===== config.mk =====
export PLATFORM = asap7
export DESIGN_NAME = fact_host_if
export DESIGN_NICKNAME = d
export VERILOG_FILES = /design/src/rtl/fact_pkg.sv /design/src/rtl/fact_tmo_cnt.sv /design/src/rtl/fact_host_if.sv
export SDC_FILE = /design/constraint.sdc
export NUM_CORES = 1
export LEC_CHECK = 0
export ABC_CLOCK_PERIOD_IN_PS = 510
export BUFFER_PORTS_ARGS = -buffer_cell BUFx4_ASAP7_75t_R
export CORE_AREA = 1.5 1.5 10.7 10.9
export CORNER = TC
export DETAILED_ROUTE_END_ITERATION = 8
export DIE_AREA = 0 0 12.2 12.4
export PLACE_DENSITY = 0.85
export REMOVE_ABC_BUFFERS = 1
export SLEW_MARGIN = 5
export SYNTH_ARGS = -nofsm -noshare
export SYNTH_HDL_FRONTEND = slang
export SYNTH_SLANG_ARGS = --single-unit

===== constraint.sdc =====
# times in ps, capacitances in fF
create_clock -name clk -period 510 [get_ports clk]
set_input_delay 25.5 -clock clk [delete_from_list [all_inputs] [get_ports clk]]
set_output_delay 25.5 -clock clk [all_outputs]
set_load 2 [all_outputs]

===== src/rtl/fact_pkg.sv =====
// fact_pkg: shared types and constants for the factorial host front end.
package fact_pkg;

  typedef enum logic {
    IDLE = 1'b0,
    WAIT = 1'b1
  } state_t;

  localparam logic [1:0] ADDR_CTRL   = 2'd0;
  localparam logic [1:0] ADDR_N      = 2'd1;
  localparam logic [1:0] ADDR_STATUS = 2'd2;
  localparam logic [1:0] ADDR_RESULT = 2'd3;

  localparam int CTRL_START = 0;
  localparam int CTRL_CLR   = 1;

  localparam int STAT_BUSY = 0;
  localparam int STAT_DONE = 1;
  localparam int STAT_ERR  = 2;
  localparam int STAT_TMO  = 3;

endpackage


===== src/rtl/fact_tmo_cnt.sv =====
// fact_tmo_cnt: WAIT-state watchdog for fact_host_if (instantiated only when FACT_TIMEOUT_EN is defined).
// expire is high during the TIMEOUT_CYC-th consecutive enabled cycle after a clear.
module fact_tmo_cnt #(
  parameter int TIMEOUT_CYC = 64
) (
  input  logic clk,
  input  logic rst,
  input  logic clr,
  input  logic en,
  output logic expire
);

  localparam int CNT_W = $clog2(TIMEOUT_CYC + 1);
  localparam logic [CNT_W-1:0] LAST = CNT_W'(TIMEOUT_CYC - 1);

  logic [CNT_W-1:0] count;

  // Count enabled cycles from zero after each launch, saturating at the last count
  always_ff @(posedge clk or negedge rst) begin
    if (!rst) begin
      count <= '0;
    end else if (clr) begin
      count <= '0;
    end else if (en && (count != LAST)) begin
      count <= count + CNT_W'(1);
    end
  end

  assign expire = en && !clr && (count == LAST);

endmodule


===== src/rtl/fact_host_if.sv =====
// fact_host_if: register-mapped host front end for the factorial CU/datapath pair.
// Latches n, holds go until the CU reports done, captures the result and raises a one-cycle irq.
// Optional build macro FACT_TIMEOUT_EN adds a WAIT watchdog that aborts with tmo/err set.
module fact_host_if
  import fact_pkg::*;
#(
  parameter int N_W         = 4,
  parameter int RES_W       = 32,
  parameter int MAX_N       = 12,
  parameter int TIMEOUT_CYC = 64
) (
  input  logic             clk,
  input  logic             rst,
  input  logic             we,
  input  logic             re,
  input  logic [1:0]       addr,
  input  logic [31:0]      wd,
  output logic [31:0]      rd,
  output logic             go,
  output logic [N_W-1:0]   n_out,
  input  logic             done,
  input  logic [RES_W-1:0] result,
  output logic             irq
);

  localparam logic [N_W-1:0] MAX_N_V = N_W'(MAX_N);

  state_t           state;
  logic [RES_W-1:0] res_q;
  logic             done_flag;
  logic             err;
  logic             tmo;
  logic             busy;
  logic             ctrl_wr;
  logic             n_wr;
  logic             start_req;
  logic             clr_req;
  logic             n_ok;
  logic             start_ok;
  logic             tmo_expire;
  logic [31:0]      read_word;
  logic             unused_wd_bits;

  assign ctrl_wr   = we && (addr == ADDR_CTRL);
  assign n_wr      = we && (addr == ADDR_N);
  assign start_req = ctrl_wr && wd[CTRL_START];
  assign clr_req   = ctrl_wr && wd[CTRL_CLR];
  assign n_ok      = (n_out <= MAX_N_V);
  assign start_ok  = (state == IDLE) && start_req && n_ok;
  assign busy      = (state == WAIT);

  assign unused_wd_bits = ^wd[31:N_W];

`ifdef FACT_TIMEOUT_EN
  fact_tmo_cnt #(
    .TIMEOUT_CYC(TIMEOUT_CYC)
  ) u_tmo_cnt (
    .clk   (clk),
    .rst   (rst),
    .clr   (start_ok),
    .en    (busy),
    .expire(tmo_expire)
  );
`else
  localparam int unused_timeout_cyc = TIMEOUT_CYC;
  assign tmo_expire = 1'b0;
`endif

  // Read mux: STATUS and RESULT are readable, the write-only addresses read as zero
  always_comb begin
    read_word = '0;
    case (addr)
      ADDR_STATUS: begin
        read_word[STAT_BUSY] = busy;
        read_word[STAT_DONE] = done_flag;
        read_word[STAT_ERR]  = err;
        read_word[STAT_TMO]  = tmo;
      end
      ADDR_RESULT: read_word = 32'(res_q);
      default:     read_word = '0;
    endcase
  end

  // Register file, launch/capture FSM and registered read port; a CLR is applied before START or capture
  always_ff @(posedge clk or negedge rst) begin
    if (!rst) begin
      state     <= IDLE;
      go        <= 1'b0;
      n_out     <= '0;
      rd        <= '0;
      irq       <= 1'b0;
      res_q     <= '0;
      done_flag <= 1'b0;
      err       <= 1'b0;
      tmo       <= 1'b0;
    end else begin
      irq <= 1'b0;
      if (re) begin
        rd <= read_word;
      end
      if (clr_req) begin
        done_flag <= 1'b0;
        err       <= 1'b0;
        tmo       <= 1'b0;
      end
      case (state)
        IDLE: begin
          if (n_wr) begin
            n_out <= wd[N_W-1:0];
          end
          if (start_req) begin
            if (n_ok) begin
              state     <= WAIT;
              go        <= 1'b1;
              done_flag <= 1'b0;
              err       <= 1'b0;
              tmo       <= 1'b0;
            end else begin
              err <= 1'b1;
              irq <= 1'b1;
            end
          end
        end
        WAIT: begin
          if (done) begin
            res_q     <= result;
            go        <= 1'b0;
            done_flag <= 1'b1;
            irq       <= 1'b1;
            state     <= IDLE;
          end else if (tmo_expire) begin
            go    <= 1'b0;
            tmo   <= 1'b1;
            err   <= 1'b1;
            irq   <= 1'b1;
            state <= IDLE;
          end
        end
        default: state <= IDLE;
      endcase
    end
  end

endmodule


==> metrics, run 1 <==
#FFs+latches synth 74; share of cells above drive strength 1 roughly 38%; largest net degree at the start of global routing 75; fmax approximately 3800 MHz; CTS resizes 0; top cells by area, synth DFFASRHQNx1 61%, OAI22x1 10%, AO21x1 7.1%; Final Slew Violations 0; CTS Root Cell BUFx2; total CTS buffers 9; Rel. slew slack a little over a third; Critical path origin re; status complete, but fails checks; Crit Path Max Fanout 34; Flop pwr share just over 50%; post-synthesis cell area ~46 um2; Worst Path Required around 550 ps; number of port buffers 80; Worst EP arrival 304 ps; Inserted Diodes 0; failing checks hold timing; antenna-violating nets left 0; startpoint types input pin; H-tree levels 3; largest family of logic cells by synthesized area compound AO/OA/AOI/OAI gates; final wirelength approximately 900 um; Finish-stage setup viols 0; Total Die Area between 150 and 200 um2; most common cell after layout, fill and taps aside BUFx2; P per Cell Area around 7600 nW/um2; via count about 3300; Worst VDD drop between 2 and 2.5 mV; die span in y about 12 um; Residual DRC 0; maxcap violations 0; total chip power 487 uW; clock skew between 5 and 6 ps; Int Power ~330 uW; worst skew pair latency approximately 63 ps; Leak ~0.042 uW; Setup TNS Final 0 ps; syn avg cell area about 0.17 um2; Worst-path clk slew about 34 ps; num rows 34; Layout fillers between 300 and 400; Crit Path Category in2reg; DRT Pass-1 Iters 2; Total GRT Usage between 7 and 8%; count of final hold-check violations 3; cells after synthesis 263; vias in the first global route 3205; post-synthesis compound-gate area fraction 19.9%; routed len/inst between 1.5 and 2 um; # clock sinks between 70 and 80; post-synth top area share about three fifths; Die Width ~12 um; unrepaired setup endpoints after global routing false; RD Place Congestion roughly 0.49; core footprint 84.3 um2; Layout Nets ~560; GRT overflow 0; Critical Path Sink rd[15]; global-route wire length before repair between 1000 and 1500 um; power share of the clock group between 10% and 20%; Unique masters post-synth 22; Slew @ Worst Pin between 200 and 250 ps; post-synthesis cell type with the largest combined area DFFASRHQNx1; RR Startpoint busy; Layout Area Growth over Synthesis 40.1%; synth warn 1; Hold Slack -3.42 ps; fin crit share between 50% and 60%; sequential-to-total area share from yosys stat a little over 60%; Initial Util between 50 and 60%; First DRT Iteration DRCs 77; Net Sw Frac approximately 33%; vias per std cell around 6; most frequent cells in the layout 84 x BUFx2, 80 x BUFx4, 74 x DFFASRHQNx1, 74 x TIEHIx1, 41 x INVx1; r2r endpoint res_q[6]; HP Class in2async; element type at the critical path end flop; Logic pwr share between 20% and 30%; simple-gate share of the synthesized area roughly a tenth; placed wire-length estimate between 500 and 600 um; TritonCTS clock tree built; flop2flop setup slack about 260 ps; adder-cell share of the synthesized area 0%; min cycle time layout 263 ps; xor/xnor share of the synthesized area 0%; NetSw roughly 160 uW; Clock Path Buffers 2; Reg2Reg Depth 4; I/O pins about 110
Yosys cell counts:
cell type    instances
AND2x2               4
AND2x4               1
AND4x1               1
AND5x2               1
AO21x1              37
AOI211x1             2
BUFx12f              2
BUFx2                6
BUFx3                2
BUFx6f               5
DFFASRHQNx1         74
INVx1               41
INVx2                3
NAND2x1              8
NOR2x1              32
NOR3x1               1
OA21x2               6
OAI21x1              2
OAI22x1             32
OR3x1                1
OR4x1                1
TIEHIx1              1
area by class of cell:
class	instances	area [um2]	area share, %
Sequential cell	74	28.1	43.7
Clock buffer	11	1.04	1.61
Multi-Input combinational cell	129	13.8	21.6
Clock inverter	4	0.306	0.477
Inverter	44	1.97	3.07
Tap cell	68	1.98	3.09
Timing Repair Buffer	156	13.7	21.4
Tie cell	74	3.24	5.05
worst max-delay path, stage by stage:
cell	delay [ps]
BUFx4	63
INVx2	15
OR3x1	96
BUFx3	63
OAI22x1	23
routing by layer:
| metal | GRT usage [%] | share of wire (%) | vias up | wire, um |
|---|---|---|---|---|
| M7 | 0 | 0 | - | 0 |
| M6 | 0 | 0 | 0 | 0 |
| M5 | 3.59 | 6.3 | 0 | 57 |
| M4 | 2.30 | 9.0 | 56 | 81 |
| M3 | 15.2 | 51 | 216 | 457 |
| M2 | 14.9 | 34 | 1775 | 303 |
| M1 | - | - | 1229 | - |
power groups by stage:
stage / registers [uW] / clock network (uW) / logic (uW)
detailed placement: 253 / 0 / 135
global placement: 251 / 0 / 133
finish: 248 / 94.5 / 145
global route: 251 / 101 / 152
floorplan: 249 / 0 / 91.1
CTS: 248 / 95.5 / 143
cells by family (layout without fill, tap and decap cells):
group           count (synthesis)  after routing
compound gates                 79             79
flops                          74             74
buf+inv                        59            215
simple gates                   50             50
other cells                     1             74
metrics by stage:
stage / utilization (%) / hold slack (ps) / setup WS, ps / area (um2) / std cells
finish: 76.1 / -3.42 / 247 / 64.1 / 560
global route: 76.1 / 0.356 / 244 / 64.1 / 560
CTS: 75.1 / 0.151 / 251 / 63.3 / 548
detailed placement: 68.0 / 47.4 / 185 / 57.3 / 470
global placement: 68.0 / 47.0 / 187 / 57.3 / 470
floorplan: - / 4.34 / 285 / 47.1 / 321
worst min path at each step:
stage / from / end / slack [ps] / depth (start not counted)
after floorplan: rst / busy / 4 / 0
after global placement: done / busy / 47 / 2
after detailed placement: done / busy / 47 / 2
after CTS: result[15] / res_q[15] / 0.2 / 3
after global routing: addr[1] / rd[0] / 0.4 / 3
final: rst / n_out[2] / -3 / 2
repair_timing:
action	CTS	global route
setup buffers	0	0
hold endpoints to repair	111	12
hold buffers	63	12
registers in the layout, summed over array words and instances (netlist names):
register / count
busy: 1
done_flag: 1
err: 1
go: 1
irq: 1
n_out: 4
rd: 32
res_q: 32
tmo: 1
Power figures use the tool's default switching activity.
==> inputs of run 2 (changes only) <==
--- a/config.mk
+++ b/config.mk
@@ -5,13 +5,13 @@
 export SDC_FILE = /design/constraint.sdc
 export NUM_CORES = 1
 export LEC_CHECK = 0
-export ABC_CLOCK_PERIOD_IN_PS = 510
+export ABC_CLOCK_PERIOD_IN_PS = 270
 export BUFFER_PORTS_ARGS = -buffer_cell BUFx4_ASAP7_75t_R
-export CORE_AREA = 1.5 1.5 10.7 10.9
+export CORE_AREA = 1.5 1.5 11 11.2
 export CORNER = TC
 export DETAILED_ROUTE_END_ITERATION = 8
-export DIE_AREA = 0 0 12.2 12.4
-export PLACE_DENSITY = 0.85
+export DIE_AREA = 0 0 12.5 12.7
+export PLACE_DENSITY = 0.81
 export REMOVE_ABC_BUFFERS = 1
 export SLEW_MARGIN = 5
 export SYNTH_ARGS = -nofsm -noshare
==> constraint.sdc (replaced) <==
# times in ps, capacitances in fF
create_clock -name clk -period 270 [get_ports clk]
set_input_delay 13.5 -clock clk [delete_from_list [all_inputs] [get_ports clk]]
set_output_delay 13.5 -clock clk [all_outputs]
set_load 2 [all_outputs]
==> metrics, run 2 (same netlist as run 1, synthesis figures left out) <==
Int Power 645 uW (+97%); largest net degree at the start of global routing 40 (-47%); Flop pwr share 49.2% (-1.6 points); die span in y 12.7 um (+2.4%); H-tree levels 3 (unchanged); element type at the critical path end flop; total CTS buffers 9 (unchanged); number of port buffers 80 (unchanged); Residual DRC 0 (unchanged); fin crit share 87.6%; CP max stage cell DFFASRHQNx1; Final Slew Violations 0 (unchanged); final std cells w/o fill 581 (+3.8%); Inserted Diodes 0 (unchanged); CTS Root Cell BUFx2; core footprint 89.3 um2 (+6.0%); Finish-stage setup viols 0 (unchanged); M4 WL post-DR 83 um (+2.5%); RD Place Congestion 0.502 (+3.1%); Buf/Inv on CP 2 (-1); Die Width 12.5 um (+2.5%); Rel. slew slack 47.2% (+12 points); routed len/inst 1.65 um (+2.6%); via count 3303 (+0.82%); startpoint types flop; Total GRT Usage 7.69% (+0.38 points); # clock sinks 74 (unchanged); unrepaired setup endpoints after global routing false; Worst Path Required 329 ps (-222 ps); Initial Util 51.2% (-3.1 points); status completed; Layout Area Growth over Synthesis 44.2%; post-route setup slack 33.4 ps (-213 ps); Worst VDD drop 4.00 mV (+94%); Worst-path clk slew 39 ps (+4 ps); fmax around 4200 MHz; Max stage delay on crit path 84 ps (-12 ps); Leak 0.0450 uW (+6.0%); most common cell after layout, fill and taps aside BUFx2; First DRT Iteration DRCs 98 (+27%); TritonCTS clock tree built; Total Die Area 159 um2 (+4.9%); M3 routed WL 486 um (+6.3%); Crit Path Max Fanout 19 (-44%); Worst EP arrival 295 ps (-9 ps); I/O pins 109 (unchanged); antenna-violating nets left 0 (unchanged); DRT Pass-1 Iters 3 (+1); Logic pwr share 29.5% (-0.3 points); vias in the first global route 3344 (+4.3%); maxcap violations 0 (unchanged); Largest regs rd x32, res_q x32, n_out x4; HP Class in2reg; share of cells above drive strength 1 40.1% (+2.3 points); num rows 35 (+2.9%); most frequent cells in the layout 97 x BUFx2, 80 x BUFx4, 74 x DFFASRHQNx1, 74 x TIEHIx1, 41 x INVx1; Crit Path Category reg2reg; NetSw 306 uW (+91%); GRT overflow 0 (unchanged); Clock Path Buffers 2 (unchanged); dpl cells 477 (+1.5%); largest delay contributor family on the critical path flip-flops; Util after Layout 73.9% (-2.2 points); power share of the clock group 21.3% (+1.9 points); DRT M2 WL 340 um (+12%); CP cell instances INVx2, AND2x4, BUFx3, NOR2x1, AO21x1; vias per std cell 5.69 (-2.8%); total chip power 951 uW (+95%); placed wire-length estimate 625 um (+6.7%); worst skew pair latency 64 ps (about the same); Slew @ Worst Pin 169 ps (-37.3 ps); P per Cell Area 14400 nW/um2 (+90%); Setup TNS Final 0 ps (unchanged); DP Worst Slack 42.7 ps (-142 ps); count of final hold-check violations 0 (-3); final wirelength 958 um (+6.4%); Layout fillers 433 (+15%); global-route wire length before repair 1570 um (+8.5%); Layout Nets 577 (+3.2%); clock skew 6.09 ps (+0.678 ps); min cycle time layout about 240 ps; Net Sw Frac 32.2% (-0.69 points)
## run 2: layer usage
layer / vias to the layer above / GRT usage (%) / share of wire [%]
M1: 1266 / - / -
M2: 1772 / 16.3 / 35
M3: 205 / 16.1 / 51
M4: 60 / 2.15 / 8.7
M5: 0 / 3.06 / 5.0
M6: 0 / 0 / 0
M7: - / 0 / 0
## run 2: cell type report
cell class              count  area [um2]  area share [%]
multi-input cells         129        13.8            21.0
inverters                  44        1.97            2.98
repair buffers            174        15.2            23.1
well taps                  70        2.04            3.09
clock inverters             3       0.233           0.354
tie cells                  74        3.24            4.91
flip-flops and latches     74        28.1            42.5
clock buffers              13        1.39            2.10
## run 2: path summary, 6_finish.rpt
kind,cells after the start,slack (ps),from,endpoint
worst max-delay path,5,33,busy,res_q[23]
worst min-delay path,4,4,result[10],res_q[10]
worst max register to register,5,33,busy,res_q[23]
worst min register to register,1,50,res_q[8],rd[8]
max in group asynchronous,5,138,rst,rd[18]
min in group asynchronous,4,6,rst,busy
## run 2: metrics by stage
step,instance area [um2],hold WS (ps)
floorplan,47.1,-7.66
global placement,57.9,35.2
detailed placement,57.9,35.6
CTS,65.7,1.80
global route,66.0,0.0000139
finish,66.0,4.02
## run 2: repair_timing
item | in CTS | in global routing
setup buffers | 0 | 0
gates resized for setup | 0 | 0
hold endpoints to repair | 120 | 4
hold buffers | 84 | 4
## run 2: power groups by stage
stage | Clock [uW] | Sequential, uW | Combinational (uW)
CTS | 204 | 468 | 279
global route | 214 | 474 | 296
finish | 202 | 468 | 281
floorplan | 0 | 469 | 172
global placement | 0 | 475 | 253
detailed placement | 0 | 478 | 256
## run 2: tightest hold or removal path: cells and delay by family
kind                   cells  cell delay, ps
AO/OA/AOI/OAI              1              19
buffers and inverters      3              57
==> inputs of run 3 (changes only) <==
--- a/config.mk
+++ b/config.mk
@@ -11,6 +11,7 @@
 export CORNER = TC
 export DETAILED_ROUTE_END_ITERATION = 8
 export DIE_AREA = 0 0 12.5 12.7
+export GPL_TIMING_DRIVEN = 0
 export PLACE_DENSITY = 0.81
 export REMOVE_ABC_BUFFERS = 1
 export SLEW_MARGIN = 5
==> metrics, run 3 (same netlist as run 1, synthesis figures left out) <==
status completed; # clock sinks 74 (unchanged); Hold Path Origin result[30]; First DRT Iteration DRCs 91 (-7.1%); RD Place Congestion 0.494 (-1.6%); CP max stage cell DFFASRHQNx1; Slew @ Worst Pin 164 ps (-5.07 ps); Residual DRC 0 (unchanged); GRT overflow 0 (unchanged); DRT Pass-1 Iters 2 (-1); startpoint types flop; Total GRT Usage 7.27% (-0.42 points); Largest regs rd x32, res_q x32, n_out x4; RR Startpoint busy; Worst-path clk slew 34 ps (-5 ps); min cycle time layout 254 ps (+17.8 ps); Finish-stage setup viols 0 (unchanged); Critical path origin busy; fin crit share 94.2% (+6.6 points); share of cells above drive strength 1 38.4% (-1.7 points); final std cells w/o fill 567 (-2.4%); unrepaired setup endpoints after global routing false; HP Class in2reg; post-CTS setup buffers 0 (unchanged); antenna-violating nets left 0 (unchanged); Design Area, Final 64.7 um2 (-1.9%); fmax 3930 MHz (-7.0%); Area after DPL 57.6 um2 (-0.60%); Rel. slew slack 48.8% (+1.6 points); total CTS buffers 9 (unchanged); largest net degree at the start of global routing 67 (+68%); TritonCTS clock tree built; Final Slew Violations 0 (unchanged); H-tree levels 3 (unchanged); CP cell instances INVx2, AND2x4, NOR2x1, AO21x1; storage element area 28.1 um2 (unchanged); maxcap violations 0 (unchanged); area occupied by multi-input gates 13.8 um2 (unchanged); Clock Path Buffers 2 (unchanged); global-route wire length before repair 1520 um (-3.6%); worst skew pair latency 62 ps (-2 ps); via count 3255 (-1.5%); element type at the critical path end flop; most frequent cells in the layout 91 x BUFx2, 80 x BUFx4, 74 x DFFASRHQNx1, 74 x TIEHIx1, 41 x INVx1; Leak 0.0433 uW (-3.7%); Buf/Inv on CP 1 (-1); Util after Layout 72.5% (-1.4 points); Inserted Diodes 0 (unchanged); final wirelength 909 um (-5.1%); count of final hold-check violations 0 (unchanged); die span in y 12.7 um (unchanged); placed wire-length estimate 612 um (-2.1%); number of port buffers 80 (unchanged); Layout Nets 567 (-1.7%); Die Width 12.5 um (unchanged); CTS Root Cell BUFx2; M4 WL post-DR 82 um (-1.2%); largest delay contributor family on the critical path simple AND/OR/NAND/NOR gates; P per Cell Area 14100 nW/um2 (-2.3%); num rows 35 (unchanged); most common cell after layout, fill and taps aside BUFx2; Crit Path Category reg2reg; Layout fillers 428 (-1.2%); routed len/inst 1.60 um (-2.8%); Crit Path Max Fanout 65 (+46); CTS resizes 0 (unchanged); core footprint 89.3 um2 (unchanged); Worst VDD drop 3.76 mV (-6.1%); dpl cells 473 (-0.84%); Initial Util 51.2% (unchanged); M3 routed WL 457 um (-6.0%); Layout Area Growth over Synthesis 41.5%; flop2flop setup slack 16 ps (-18 ps); clock skew 5.73 ps (-0.362 ps); Worst EP arrival 310 ps (+14 ps); Worst Path Required 325 ps (-4 ps); DRT M2 WL 315 um (-7.4%); I/O pins 109 (unchanged); Max stage delay on crit path 81 ps (-3 ps); vias in the first global route 3332 (-0.36%); Total Die Area 159 um2 (unchanged); vias per std cell 5.74 (+0.98%)
==> run 3: cell types whose count changed in the layout (fill, tap and decap cells not counted) <==
cell    change
BUFx2       -6
INVx4       -1
BUFx10      -1
INVx3       -2
BUFx3       -4
==> run 3: per-layer routing <==
layer / GRT usage (%) / part of all wire [%] / vias up
M6: 0 / 0 / 0
M2: 15.2 / 35 / 1732
M7: 0 / 0 / -
M4: 2.32 / 9.0 / 59
M1: - / - / 1242
M3: 14.9 / 50 / 222
M5: 3.19 / 5.8 / 0
==> run 3: layout make-up <==
cell class / count / area share (%)
sequential: 74 / 43.3
timing repair buffer: 164 / 22.3
multi-input combinational: 129 / 21.4
inverter: 44 / 3.04
tie: 74 / 5.00
clock buffer: 12 / 1.82
tap: 70 / 3.15
==> run 3: power by group <==
group	internal, uW	leakage, uW	switching, uW
sequential	390	0.0121	78.3
clock	70.5	0.00133	97.2
combinational	162	0.0299	113
total	623	0.0433	289
==> run 3: repair_timing <==
action	4_1_cts	5_1_grt
endpoints found under the setup margin	0	0
endpoints found under the hold margin	116	0
hold buffers	82	0
==> run 3: worst paths after layout <==
kind	end	cells after the start
min reg2reg	rd[9]	1
max	res_q[28]	4
min in group asynchronous	res_q[14]	3
min	res_q[30]	4
max reg2reg	res_q[28]	4
max in group asynchronous	rd[1]	4
==> run 3: stage by stage <==
step / setup WS, ps / power (uW) / hold slack [ps] / setup TNS [ps]
floorplan: 45.2 / 641 / -7.66 / 0
global placement: -48.8 / 726 / 35.1 / -1197
detailed placement: 9.73 / 733 / 35.2 / 0
CTS: 18.4 / 915 / 5.49 / 0
global route: 4.53 / 945 / 1.75 / 0
finish: 15.6 / 912 / 6.82 / 0
==> run 3: worst reg2reg max path, delay by kind of cell, from the launching register on <==
kind | cells | stage delay [ps]
flip-flops | 1 | 81
AND/OR/NAND/NOR | 2 | 117
buffers and inverters | 1 | 22
AO/OA/AOI/OAI | 1 | 29
